[src/rtl/fwd_hazard_ctrl_pkg.sv]
// ----------------------------------------------------------------------------
// fwd_pkg
// Shared types and helpers for the forwarding / load-use hazard controller.
//   fwd_entry_t : one tracker slot {valid, rd, wr, is_load}
//   FWD_SEL_RF  : forward-select code meaning "read the register file"
//   clog2       : ceiling log2, used to size the forward-select fields
// Tracker entries carry rd at a fixed width of RD_MAX_W bits so the struct can
// live in a package; register indices narrower than that are zero-extended.
// ----------------------------------------------------------------------------
package fwd_pkg;

   localparam int RD_MAX_W   = 16;
   localparam int FWD_SEL_RF = 0;

   typedef struct packed {
      logic                valid;
      logic [RD_MAX_W-1:0] rd;
      logic                wr;
      logic                is_load;
   } fwd_entry_t;

   function automatic int clog2(input int value);
      int result;
      result = 0;
      while ((1 << result) < value) begin
         result++;
      end
      return result;
   endfunction

endpackage

[src/rtl/fwd_hazard_ctrl_if.sv]
// ----------------------------------------------------------------------------
// fwd_hazard_ctrl_if
// Bundle between the ID stage / pipeline control and the hazard controller.
//   id_valid, id_rs, id_rs_used, id_rd, id_rd_wr, id_is_load : ID instruction
//   ext_stall : global freeze,  flush : kill EX slot and this cycle's issue
//   stall     : load-use stall back to ID/IF
//   fwd_sel   : per-source EX operand mux selects (SEL_W bits each)
//   ex_valid  : EX slot holds a live instruction
//   stall_cnt : saturating load-use stall cycle counter
// master = pipeline control side, slave = hazard controller.
// ----------------------------------------------------------------------------
interface fwd_hazard_ctrl_if
   import fwd_pkg::*;
#(
   parameter int REG_AW    = 5,
   parameter int NUM_SRC   = 2,
   parameter int FWD_DEPTH = 2
);

   localparam int SEL_W = clog2(FWD_DEPTH + 1);

   logic                      id_valid;
   logic [NUM_SRC*REG_AW-1:0] id_rs;
   logic [NUM_SRC-1:0]        id_rs_used;
   logic [REG_AW-1:0]         id_rd;
   logic                      id_rd_wr;
   logic                      id_is_load;
   logic                      ext_stall;
   logic                      flush;
   logic                      stall;
   logic [NUM_SRC*SEL_W-1:0]  fwd_sel;
   logic                      ex_valid;
   logic [31:0]               stall_cnt;

   modport master (
      output id_valid, id_rs, id_rs_used, id_rd, id_rd_wr, id_is_load,
      output ext_stall, flush,
      input  stall, fwd_sel, ex_valid, stall_cnt
   );

   modport slave (
      input  id_valid, id_rs, id_rs_used, id_rd, id_rd_wr, id_is_load,
      input  ext_stall, flush,
      output stall, fwd_sel, ex_valid, stall_cnt
   );

endinterface

[src/rtl/fwd_hazard_ctrl_src_match.sv]
// ----------------------------------------------------------------------------
// fwd_src_match
// Combinational priority encoder for one source operand.
//   rs, used : source index and "operand actually read" flag
//   slots    : tracker contents, slot 0 = EX
//   sel      : winning stage (j+1) or FWD_SEL_RF when nothing matches
//   hit      : some in-flight producer matches
//   load_haz : winning producer is a load whose data is not ready in time
// ----------------------------------------------------------------------------
module fwd_src_match
   import fwd_pkg::*;
#(
   parameter int REG_AW    = 5,
   parameter int FWD_DEPTH = 2,
   parameter int LOAD_RDY  = 2,
   parameter int SEL_W     = 2
)
(
   input  logic                       rs_unused_guard,
   input  logic [REG_AW-1:0]          rs,
   input  logic                       used,
   input  fwd_entry_t [FWD_DEPTH-1:0] slots,
   output logic [SEL_W-1:0]           sel,
   output logic                       hit,
   output logic                       load_haz
);

   logic [RD_MAX_W-1:0] rs_ext;

   assign rs_ext = RD_MAX_W'(rs);

   // Scan from oldest to youngest so the smallest matching slot is written
   // last and therefore wins. x0 is hard-wired zero and never forwards.
   always_comb begin
      sel      = SEL_W'(FWD_SEL_RF);
      hit      = 1'b0;
      load_haz = 1'b0;
      for (int j = FWD_DEPTH - 1; j >= 0; j--) begin
         if (used && rs_unused_guard && (rs_ext != '0) && slots[j].valid &&
             slots[j].wr && (slots[j].rd == rs_ext)) begin
            sel      = SEL_W'(j + 1);
            hit      = 1'b1;
            load_haz = slots[j].is_load && ((j + 1) < LOAD_RDY);
         end
      end
   end

endmodule

[src/rtl/fwd_hazard_ctrl.sv]
// ----------------------------------------------------------------------------
// fwd_hazard_ctrl
// Forwarding and load-use hazard controller beside the ID/EX register.
//   clk, rst : pipeline clock, asynchronous active-high reset
//   bus      : fwd_hazard_ctrl_if slave (ID request in, stall/fwd_sel/
//              ex_valid/stall_cnt out)
// A shift register of FWD_DEPTH slots tracks in-flight destinations from EX
// onward; selects for the instruction in ID are registered so they line up
// with the ID/EX register outputs. The interface instance must be built with
// the same REG_AW, NUM_SRC and FWD_DEPTH as this module.
// ----------------------------------------------------------------------------
module fwd_hazard_ctrl
   import fwd_pkg::*;
#(
   parameter int REG_AW    = 5,
   parameter int NUM_SRC   = 2,
   parameter int FWD_DEPTH = 2,
   parameter int LOAD_RDY  = 2
)
(
   input logic              clk,
   input logic              rst,
   fwd_hazard_ctrl_if.slave bus
);

   localparam int SEL_W = clog2(FWD_DEPTH + 1);
   localparam logic [31:0] CNT_MAX = 32'hFFFF_FFFF;

   fwd_entry_t [FWD_DEPTH-1:0] slots;
   fwd_entry_t                 id_entry;
   logic [SEL_W-1:0]           src_sel [NUM_SRC];
   logic [NUM_SRC-1:0]         src_hit;
   logic [NUM_SRC-1:0]         src_load_haz;
   logic [NUM_SRC*SEL_W-1:0]   sel_calc;
   logic [NUM_SRC*SEL_W-1:0]   fwd_sel_q;
   logic                       ex_valid_q;
   logic [31:0]                stall_cnt_q;
   logic                       stall;
   logic                       issue;

   for (genvar g = 0; g < NUM_SRC; g++) begin : g_src
      fwd_src_match #(
         .REG_AW    (REG_AW),
         .FWD_DEPTH (FWD_DEPTH),
         .LOAD_RDY  (LOAD_RDY),
         .SEL_W     (SEL_W)
      ) u_match (
         .rs_unused_guard (1'b1),
         .rs              (bus.id_rs[g*REG_AW +: REG_AW]),
         .used            (bus.id_rs_used[g]),
         .slots           (slots),
         .sel             (src_sel[g]),
         .hit             (src_hit[g]),
         .load_haz        (src_load_haz[g])
      );
   end

   // Pack the per-source winners into the flat select vector.
   always_comb begin
      sel_calc = '0;
      for (int i = 0; i < NUM_SRC; i++) begin
         sel_calc[i*SEL_W +: SEL_W] = src_hit[i] ? src_sel[i] : SEL_W'(FWD_SEL_RF);
      end
   end

   // Stall is not gated by ext_stall so ID sees a stable request during a
   // freeze; issue is, because nothing may move while frozen.
   assign stall = bus.id_valid & ~bus.flush & (|src_load_haz);
   assign issue = bus.id_valid & ~stall & ~bus.flush & ~bus.ext_stall;

   // Tracker entry describing the instruction currently in ID.
   always_comb begin
      id_entry         = '0;
      id_entry.valid   = 1'b1;
      id_entry.rd      = RD_MAX_W'(bus.id_rd);
      id_entry.wr      = bus.id_rd_wr;
      id_entry.is_load = bus.id_is_load;
   end

   // Tracker shift and EX-aligned outputs. A flush drops the EX entry on its
   // way into slot 1 so the killed instruction never appears as a producer.
   always_ff @(posedge clk or posedge rst) begin
      if (rst) begin
         slots      <= '0;
         fwd_sel_q  <= '0;
         ex_valid_q <= 1'b0;
      end else if (!bus.ext_stall) begin
         slots[0] <= issue ? id_entry : fwd_entry_t'('0);
         for (int j = 1; j < FWD_DEPTH; j++) begin
            slots[j] <= ((j == 1) && bus.flush) ? fwd_entry_t'('0) : slots[j-1];
         end
         fwd_sel_q  <= issue ? sel_calc : '0;
         ex_valid_q <= issue;
      end
   end

   // Saturating count of cycles actually lost to load-use stalls.
   always_ff @(posedge clk or posedge rst) begin
      if (rst) begin
         stall_cnt_q <= '0;
      end else if (stall && !bus.ext_stall && (stall_cnt_q != CNT_MAX)) begin
         stall_cnt_q <= stall_cnt_q + 32'd1;
      end
   end

   assign bus.stall     = stall;
   assign bus.fwd_sel   = fwd_sel_q;
   assign bus.ex_valid  = ex_valid_q;
   assign bus.stall_cnt = stall_cnt_q;

endmodule

[src/flat_wrapper.sv]
// flat-port wrapper written by rule: the top's interface ports become plain ports
module fwd_hazard_ctrl_flat import fwd_pkg::*;
#(
   parameter int REG_AW    = 5,
   parameter int NUM_SRC   = 2,
   parameter int FWD_DEPTH = 2,
   parameter int LOAD_RDY  = 2
)
  (clk, rst, bus_id_valid, bus_id_rs, bus_id_rs_used, bus_id_rd, bus_id_rd_wr, bus_id_is_load, bus_ext_stall, bus_flush, bus_stall, bus_fwd_sel, bus_ex_valid, bus_stall_cnt);
  fwd_hazard_ctrl_if #(.REG_AW(REG_AW), .NUM_SRC(NUM_SRC), .FWD_DEPTH(FWD_DEPTH)) bus_i ();
  input logic clk;
  input logic rst;
  input wire logic [$bits(bus_i.id_valid)-1:0] bus_id_valid;
  input wire logic [$bits(bus_i.id_rs)-1:0] bus_id_rs;
  input wire logic [$bits(bus_i.id_rs_used)-1:0] bus_id_rs_used;
  input wire logic [$bits(bus_i.id_rd)-1:0] bus_id_rd;
  input wire logic [$bits(bus_i.id_rd_wr)-1:0] bus_id_rd_wr;
  input wire logic [$bits(bus_i.id_is_load)-1:0] bus_id_is_load;
  input wire logic [$bits(bus_i.ext_stall)-1:0] bus_ext_stall;
  input wire logic [$bits(bus_i.flush)-1:0] bus_flush;
  output wire logic [$bits(bus_i.stall)-1:0] bus_stall;
  output wire logic [$bits(bus_i.fwd_sel)-1:0] bus_fwd_sel;
  output wire logic [$bits(bus_i.ex_valid)-1:0] bus_ex_valid;
  output wire logic [$bits(bus_i.stall_cnt)-1:0] bus_stall_cnt;
  assign bus_i.id_valid = bus_id_valid;
  assign bus_i.id_rs = bus_id_rs;
  assign bus_i.id_rs_used = bus_id_rs_used;
  assign bus_i.id_rd = bus_id_rd;
  assign bus_i.id_rd_wr = bus_id_rd_wr;
  assign bus_i.id_is_load = bus_id_is_load;
  assign bus_i.ext_stall = bus_ext_stall;
  assign bus_i.flush = bus_flush;
  assign bus_stall = bus_i.stall;
  assign bus_fwd_sel = bus_i.fwd_sel;
  assign bus_ex_valid = bus_i.ex_valid;
  assign bus_stall_cnt = bus_i.stall_cnt;
  fwd_hazard_ctrl #(.REG_AW(REG_AW), .NUM_SRC(NUM_SRC), .FWD_DEPTH(FWD_DEPTH), .LOAD_RDY(LOAD_RDY)) u_core (.clk(clk), .rst(rst), .bus(bus_i));
endmodule
[config.mk]
export PLATFORM = asap7
export DESIGN_NAME = fwd_hazard_ctrl_flat
export DESIGN_NICKNAME = d
export VERILOG_FILES = /design/src/rtl/fwd_hazard_ctrl_pkg.sv /design/src/rtl/fwd_hazard_ctrl_if.sv /design/src/rtl/fwd_hazard_ctrl_src_match.sv /design/src/rtl/fwd_hazard_ctrl.sv /design/src/flat_wrapper.sv
export SDC_FILE = /design/constraint.sdc
export NUM_CORES = 1
export LEC_CHECK = 0
export BUFFER_PORTS_ARGS = -buffer_cell BUFx2_ASAP7_75t_R
export CAP_MARGIN = 20
export CORE_MARGIN = 2
export CORE_UTILIZATION = 60
export CORNER = TC
export CTS_CLUSTER_SIZE = 14
export DETAILED_ROUTE_END_ITERATION = 12
export GPL_TIMING_DRIVEN = 0
export PLACE_DENSITY = 0.87
export SETUP_SLACK_MARGIN = 2.0
export SLEW_MARGIN = 20
export SYNTH_ARGS = -nofsm -noshare
export SYNTH_HDL_FRONTEND = slang
export SYNTH_HIERARCHICAL = 1
export SYNTH_MINIMUM_KEEP_SIZE = 0
export SYNTH_SLANG_ARGS = --single-unit
[constraint.sdc]
# times in ps, capacitances in fF
create_clock -name clk -period 1148 [get_ports clk]
set_input_delay 229.6 -clock clk [delete_from_list [all_inputs] [get_ports clk]]
set_output_delay 229.6 -clock clk [all_outputs]
set_load 2 [all_outputs]
==> results.py, run 1 <==
metrics = {
    "run_status": {
        "status": "finished clean",
    },
    "power_and_ir_drop": {
        "sw_frac_of_total_pct": 33.7,
        "cellInternalPower_w": 0.0000493,
        "peakVddDrop_v": 0.000706,
        "pwr-share-comb_pct": 18.5,
        "p_leak_nw": 43.9,
        "seqPwrFrac_pct": 44.2,
        "powerDensity_nw_per_um2": 1270,
        "p_total_w": 0.0000745,
        "switchingPower_w": 0.0000251,
        "clockPowerShare_pct": 37.3,
    },
    "cts": {
        "cts_setup_buffers": 0,
        "cts_made_buffers": 5,
        "clockBufferDepth": 2,
        "worstSkewPairLatency_ps": 58,
        "htree_levels": 2,
        "cts_sinks": 51,
        "path_clk_slew_ps": 44,
        "cts_root_buffer": "BUFx2",
        "cts_tree": "done",
        "cts-resized-gates": 0,
        "cts_hold_buf": 0,
    },
    "timing": {
        "setup_violations": 0,
        "relSlewSlack_pct": 72.6,
        "hold_viol": 0,
        "period_needed_ps": 675,
        "finalCritPeriodShare_pct": 58.8,
        "clock-skew-final_ps": 7.43,
        "clock.fmax_mhz": 1480,
        "tightest_slew_ps": 87.7,
        "tns_ps": 0,
        "slew_viol_final": 0,
        "rsz0062_at_grt": "false",
    },
    "logic_synthesis": {
        "synth_area_um2": 46.7,
        "syn_avg_cell_area_um2": 0.139,
        "netlist_instances": 335,
        "yosysWarnings": 35,
    },
    "final_layout": {
        "final_common_cell": "INVx1",
        "antenna_cells": 0,
        "drive_above_1_share_pct": 27.5,
        "layout_common_cells": "INVx1, BUFx2, TIEHIx1",
        "fill_cells": 385,
        "nets": 524,
        "syn_to_final_growth_pct": 25.5,
    },
    "detailed_routing": {
        "wl_m2_um": 332,
        "routed_wirelength_mm": 1.00,
        "drtIter0Drc": 75,
        "dr_wl_m3_um": 495,
        "drc": 0,
        "ant_nets": 0,
        "vias": 3710,
        "wl_m4_um": 137,
        "avgRoutedWirePerCell_um": 1.78,
        "dr.pass1.iters": 4,
        "via_per_inst": 6.57,
    },
    "critical_path": {
        "crit_required_ps": 918,
        "critPathArrivalTime_ps": 446,
        "endpoint_kind": "primary output",
        "rr_worst_depth": 10,
        "startpoint_type": "input pin",
        "crit_type": "in2out",
        "cp_max_fo": 6,
    },
    "place": {
        "io_buffers": 61,
        "routabilityCongestion": 0.588,
        "place_hpwl_um": 834,
    },
    "worst_hold_path": {
        "hp-class": "reg2reg",
        "min_path_cells": 1,
    },
    "floorplanning": {
        "fp.coreArea_um2": 75.6,
        "row_count": 32,
        "die_h_um": 12.8,
        "ios": 62,
        "start_util_pct": 61.7,
        "die_w_um": 12.8,
        "fp.dieArea_um2": 164,
    },
    "run": {
        "cap_violations": 0,
    },
    "global_route": {
        "track_usage_pct": 7.52,
        "grt_pass1_wl_mm": 1.64,
        "grt_max_degree": 25,
        "overflow": 0,
        "grt_pass1_vias": 3369,
    },
}
cell type report:
cell class | count | area [µm²] | share of cell area (%)
buffer | 9 | 0.729 | 1.25
clock buffer | 7 | 0.744 | 1.27
clock inverter | 1 | 0.0729 | 0.125
inverter | 77 | 3.38 | 5.78
multi-input combinational | 196 | 23.1 | 39.5
sequential | 51 | 19.3 | 33.0
tap | 64 | 1.87 | 3.19
tie | 97 | 4.24 | 7.25
timing repair buffer | 63 | 5.03 | 8.59
power by group through the flow:
stage / clock network, W / registers (W) / logic (W)
detailed placement: 0 / 0.0000342 / 0.0000136
floorplan: 0 / 0.0000341 / 0.00000990
CTS: 0.0000279 / 0.0000329 / 0.0000136
global placement: 0 / 0.0000342 / 0.0000126
global route: 0.0000293 / 0.0000330 / 0.0000147
finish: 0.0000278 / 0.0000329 / 0.0000138
metal layers:
metal | vias to the layer above | share of wire (%) | global-route usage [%]
M5 | 0 | 3.9 | 2.18
M3 | 318 | 49 | 15.4
M6 | 0 | 0 | 0
M2 | 1960 | 33 | 16.7
M7 | - | 0 | 0.0353
M4 | 52 | 14 | 2.30
M1 | 1380 | - | -
sequential cells by signal (all words and copies together) (netlist names):
| signal | count |
|---|---|
| u_core/bus.stall_cnt | 32 |
| u_core/slots | 15 |
| u_core/bus.fwd_sel | 4 |
path summary, 6_finish.rpt:
check / start / endpoint / slack (ps)
setup / recovery: bus_id_rs[7] / bus_stall / 473
hold / removal: u_core/slots[37] / u_core/slots[37] / 54
setup reg to reg: u_core/slots[5] / u_core/bus.stall_cnt[26] / 672
hold reg to reg: u_core/slots[37] / u_core/slots[37] / 54
max in group asynchronous: rst / u_core/bus.stall_cnt[4] / 896
min in group asynchronous: rst / u_core/slots[1] / 167
per-stage QoR:
stage               std cells  utilization [%]  hold slack [ps]  setup WS (ps)  area (µm²)
finish                    565             77.4             53.9            473        58.5
detailed placement        557             76.4             56.8            472        57.7
CTS                       565             77.4             54.1            472        58.5
floorplan                 430                -             55.2            531        50.8
global placement          555             75.6             56.6            476        57.1
global route              565             77.4             57.2            465        58.5
worst max-delay path, stage by stage:
cell and delay, ps:
BUFx2 23, OR5x1 52, NAND3x1 29, NOR3x1 28
AND3x1 26, OA211x2 34, BUFx2 23
Power figures use the tool's default switching activity.
==> run 2, diff against run 1 <==
Settings changed: CORE_UTILIZATION 60 to 52, PLACE_DENSITY 0.87 to 0.81.
Clock period 1148 ps to 560 ps, I/O delays scaled along.
==> run 2 against run 1 <==
Flip-flop and latch count unchanged. Non-clock buffer count unchanged. Final area about the same. Routed wire length down 1.5%. Final cell count up 0.71%. Worst setup slack worse by 390 ps. Clock-buffer cell count up 1. First-iteration DRC count up 52%. Hold slack better by 1.0 ps. Combinational power up 100%. Die area up 10%. Largest cell class unchanged.
==> results.py, run 2 (same netlist as run 1, synthesis figures left out) <==
metrics = {
    "final_layout": {
        "final_cells": 569,
        "syn_to_final_growth_pct": 25.5,
        "final_common_cell": "INVx1",
        "antenna_cells": 0,
        "nets": 524,
        "drive_above_1_share_pct": 27.5,
        "layout_common_cells": "INVx1, BUFx2, TIEHIx1",
        "largest_reg_flops": 32,
    },
    "timing": {
        "clock.fmax_mhz": 2080,
        "relSlewSlack_pct": 70.0,
        "slew_viol_final": 0,
        "period_needed_ps": 480,
        "tightest_slew_ps": 96.1,
        "worst_hold_slack_ps": 54.9,
        "tns_ps": 0,
        "clock-skew-final_ps": 6.19,
        "hold_viol": 0,
        "setup_slack_ps": 80.0,
        "setup_violations": 0,
        "finalCritPeriodShare_pct": 85.7,
        "rsz0062_at_grt": "false",
    },
    "detailed_routing": {
        "dr.pass1.iters": 3,
        "drc": 0,
        "via_per_inst": 6.34,
        "routed_wirelength_um": 989,
        "vias": 3608,
        "dr_wl_m3_um": 483,
        "wl_m4_um": 128,
        "avgRoutedWirePerCell_um": 1.74,
        "wl_m2_um": 338,
        "ant_nets": 0,
        "drtIter0Drc": 114,
    },
    "place": {
        "place_hpwl_um": 822,
        "dp.cells": 561,
        "post-place-ws_ps": 48.3,
        "routabilityCongestion": 0.559,
        "io_buffers": 61,
    },
    "global_route": {
        "grt_pass1_wl_mm": 1.60,
        "overflow": 0,
        "grt_pass1_vias": 3331,
        "track_usage_pct": 6.71,
        "grt_max_degree": 22,
    },
    "cts": {
        "cts_made_buffers": 5,
        "cts-resized-gates": 0,
        "path_clk_slew_ps": 44,
        "cts_hold_buf": 0,
        "cts_tree": "done",
        "clockBufferDepth": 2,
        "cts_sinks": 51,
        "worstSkewPairLatency_ps": 57,
        "cts_setup_buffers": 0,
        "htree_levels": 2,
        "cts_root_buffer": "BUFx2",
    },
    "power_and_ir_drop": {
        "peakVddDrop_v": 0.00126,
        "cellInternalPower_w": 0.000100,
        "seqPwrFrac_pct": 44.7,
        "p_leak_nw": 43.7,
        "powerDensity_nw_per_um2": 2580,
        "sw_frac_of_total_pct": 33.4,
        "clockPowerShare_pct": 36.7,
        "pwr-share-comb_pct": 18.7,
        "switchingPower_w": 0.0000505,
    },
    "floorplanning": {
        "die_h_um": 13.5,
        "start_util_pct": 54.1,
        "ios": 62,
        "fp.dieArea_um2": 181,
        "fp.coreArea_um2": 86.3,
        "die_w_um": 13.5,
        "row_count": 34,
    },
    "run_status": {
        "status": "finished clean",
    },
    "run": {
        "cap_violations": 0,
    },
    "worst_hold_path": {
        "hp-class": "reg2reg",
    },
    "critical_path": {
        "cp_max_fo": 10,
        "crit_required_ps": 598,
        "endpoint_kind": "flop",
        "crit_type": "reg2reg",
        "startpoint_type": "flop",
        "critPathArrivalTime_ps": 518,
        "r2r_slack_ps": 80,
    },
}
-- run 2: cell types whose count changed in the layout (fill, tap and decap cells not counted) --
| cell | change |
|---|---|
| BUFx8 | +1 |
| INVx3 | -1 |
| BUFx12f | +1 |
| BUFx10 | -1 |
| BUFx2 | +1 |
| BUFx16f | -1 |
-- run 2: critical path, cell delays in order, from the launching register on --
cell and delay (ps):
DFFASRHQNx1 69, INVx1 43, OA222x2 49, AND4x1 39, AND3x1 33, NOR2x1 17
OR5x1 68, OR4x1 48, BUFx6f 24, OR5x1 53, XNOR2x1 16
-- run 2: path summary, 6_finish.rpt --
kind,startpoint,to,cells after the start
worst max-delay path,u_core/slots[5],u_core/bus.stall_cnt[23],10
worst min-delay path,u_core/slots[20],u_core/slots[20],1
worst max register to register,u_core/slots[5],u_core/bus.stall_cnt[23],10
worst min register to register,u_core/slots[20],u_core/slots[20],1
max in group asynchronous,rst,u_core/bus.stall_cnt[1],4
min in group asynchronous,rst,u_core/bus.stall_cnt[31],2
-- run 2: power groups by stage --
stage          combinational [W]   clock, W  sequential, W
3_3_place_gp           0.0000260          0      0.0000701
3_5_place_dp           0.0000278          0      0.0000700
5_1_grt                0.0000300  0.0000584      0.0000675
6_report               0.0000282  0.0000554      0.0000674
4_1_cts                0.0000278  0.0000555      0.0000674
2_1_floorplan          0.0000203          0      0.0000699
-- run 2: cell type report --
type | instances | area, µm²
fill | 482 | 27.7
multi-input combinational | 196 | 23.1
sequential | 51 | 19.3
timing repair buffer | 63 | 4.97
tie | 97 | 4.24
inverter | 77 | 3.38
tap | 68 | 1.98
clock buffer | 8 | 0.787
buffer | 9 | 0.729
-- run 2: routing by layer --
| metal | track usage, % | part of all wire, % | up-vias |
|---|---|---|---|
| M3 | 13.6 | 49 | 257 |
| M4 | 2.42 | 13 | 42 |
| M5 | 1.95 | 3.8 | 0 |
| M7 | 0 | 0 | - |
| M2 | 14.8 | 34 | 1931 |
| M6 | 0 | 0 | 0 |
| M1 | - | - | 1378 |
-- run 2: through the flow --
stage               total power (W)  util [%]  cell area (µm²)
floorplan                 0.0000902         -             50.8
global placement          0.0000961      66.4             57.2
detailed placement        0.0000978      67.0             57.8
CTS                        0.000151      67.9             58.6
global route               0.000156      67.9             58.6
finish                     0.000151      67.9             58.6
==> run 3, diff against run 2 <==
Settings changed: CORE_ASPECT_RATIO set to 1.5.
==> run 3 against run 2 <==
Fmax is 1.4% higher. Flip-flop and latch count stayed put. Sequential share of layout area is 0.19 points lower. Clock-buffer cell count is 2 lower. Utilization is 0.16 points lower. Power is 2.3% lower. Largest cell class unchanged.
==> results.py, run 3 (same netlist as run 1, synthesis figures left out) <==
metrics = {
    "floorplanning": {
        "start_util_pct": 53.7,
        "die_w_um": 11.7,
        "die_h_um": 15.6,
        "row_count": 42,
        "fp.coreArea_um2": 87.0,
        "fp.dieArea_um2": 183,
        "ios": 62,
    },
    "detailed_routing": {
        "drc": 0,
        "dr.pass1.iters": 4,
        "wl_m2_um": 332,
        "routed.top_layer": "M5",
        "ant_nets": 0,
        "avgRoutedWirePerCell_um": 1.75,
        "drtIter0Drc": 57,
        "dr_wl_m3_um": 552,
        "routed_wirelength_mm": 1.02,
        "wl_m4_um": 85,
        "vias": 3560,
        "via_per_inst": 6.10,
    },
    "worst_hold_path": {
        "hp-class": "reg2reg",
    },
    "critical_path": {
        "endpoint_kind": "flop",
        "rr_worst_depth": 10,
        "crit_path_start": "u_core/slots[5]",
        "worstReg2RegEnd": "u_core/bus.stall_cnt[21]",
        "rr_startpoint": "u_core/slots[5]",
        "startpoint_type": "flop",
        "cp_max_fo": 10,
        "crit_type": "reg2reg",
        "crit_required_ps": 602,
        "critPathArrivalTime_ps": 515,
        "cp-endpoint": "u_core/bus.stall_cnt[21]",
        "r2r_slack_ps": 86,
    },
    "run_status": {
        "status": "finished clean",
    },
    "timing": {
        "period_needed_ps": 474,
        "worst_hold_slack_ps": 55.9,
        "rsz0062_at_grt": "false",
        "slew_viol_final": 0,
        "tightest_slew_ps": 90.3,
        "relSlewSlack_pct": 71.8,
        "clock-skew-final_ps": 3.42,
        "clock.fmax_mhz": 2110,
        "hold_viol": 0,
        "setup_violations": 0,
        "tns_ps": 0,
        "finalCritPeriodShare_pct": 84.6,
    },
    "final_layout": {
        "final_util_pct": 67.7,
        "layout_common_cells": "INVx1, BUFx2, TIEHIx1",
        "fill_cells": 466,
        "nets": 524,
        "final_common_cell": "INVx1",
        "largest_reg_flops": 32,
        "antenna_cells": 0,
        "syn_to_final_growth_pct": 26.2,
        "final_cells": 584,
        "drive_above_1_share_pct": 27.4,
    },
    "run": {
        "cap_violations": 0,
    },
    "place": {
        "io_buffers": 61,
        "routabilityCongestion": 0.591,
        "place_hpwl_um": 858,
        "dp.cells": 577,
    },
    "cts": {
        "cts_root_buffer": "BUFx4",
        "cts_made_buffers": 5,
        "worstSkewPairLatency_ps": 58,
        "htree_levels": 2,
        "cts_sinks": 51,
        "cts_setup_buffers": 0,
        "cts-resized-gates": 0,
        "clockBufferDepth": 2,
        "cts_tree": "done",
        "path_clk_slew_ps": 27,
        "cts_hold_buf": 0,
    },
    "power_and_ir_drop": {
        "clockPowerShare_pct": 34.9,
        "sw_frac_of_total_pct": 34.3,
        "p_leak_nw": 43.6,
        "switchingPower_w": 0.0000505,
        "seqPwrFrac_pct": 46.0,
        "powerDensity_nw_per_um2": 2500,
        "cellInternalPower_w": 0.0000969,
        "pwr-share-comb_pct": 19.1,
        "peakVddDrop_v": 0.00119,
    },
    "global_route": {
        "grt_pass1_wl_mm": 1.67,
        "track_usage_pct": 6.97,
        "grt_pass1_vias": 3495,
        "overflow": 0,
        "grt_max_degree": 26,
    },
}
run 3: worst min path at each step:
| stage | slack [ps] | startpoint | cells after the start | endpoint |
|---|---|---|---|---|
| after floorplan | 55 | u_core/slots[20] | 1 | u_core/slots[20] |
| after global placement | 57 | u_core/slots[20] | 1 | u_core/slots[20] |
| after detailed placement | 57 | u_core/slots[20] | 1 | u_core/slots[20] |
| after CTS | 56 | u_core/slots[20] | 1 | u_core/slots[20] |
| after global routing | 57 | u_core/slots[23] | 1 | u_core/slots[23] |
| final | 56 | u_core/slots[20] | 1 | u_core/slots[20] |
run 3: worst max-delay path, cell delays in order, from the launching register on:
cell         delay [ps]
DFFASRHQNx1          65
INVx1                43
OA222x2              49
AND4x1               37
AND3x1               33
NOR2x1               17
OR5x1                69
OR4x1                47
BUFx6f               23
OR3x1                37
XNOR2x2              32
run 3: layout make-up:
cell class	instances	area (µm²)	area share (%)
multi-input combinational	196	23.1	39.3
sequential	51	19.3	32.8
clock inverter	1	0.0729	0.124
tie	97	4.24	7.20
clock buffer	6	0.583	0.990
inverter	77	3.38	5.74
tap	84	2.45	4.16
buffer	9	0.729	1.24
timing repair buffer	63	4.97	8.44
run 3: power groups by stage:
stage          clock (W)  combinational [W]  sequential, W
2_1_floorplan          0          0.0000203      0.0000699
3_3_place_gp           0          0.0000263      0.0000701
3_5_place_dp           0          0.0000278      0.0000700
4_1_cts        0.0000520          0.0000279      0.0000678
5_1_grt        0.0000551          0.0000300      0.0000678
6_report       0.0000514          0.0000282      0.0000678
run 3: stage by stage:
stage | total power [W] | worst slack (ps) | cell area (µm²)
final | 0.000147 | 86.4 | 58.9
after global routing | 0.000153 | 78.3 | 58.9
after CTS | 0.000148 | 90.9 | 58.9
after detailed placement | 0.0000979 | 41.9 | 58.2
after global placement | 0.0000964 | 45.6 | 57.7
after floorplan | 0.0000902 | 90.9 | 50.8
run 3: metal layers:
metal  track usage, %  up-vias
M7                  0        -
M6                  0        0
M5               2.75        0
M4               2.47       45
M3               15.7      188
M2               12.8     1948
M1                  -     1379
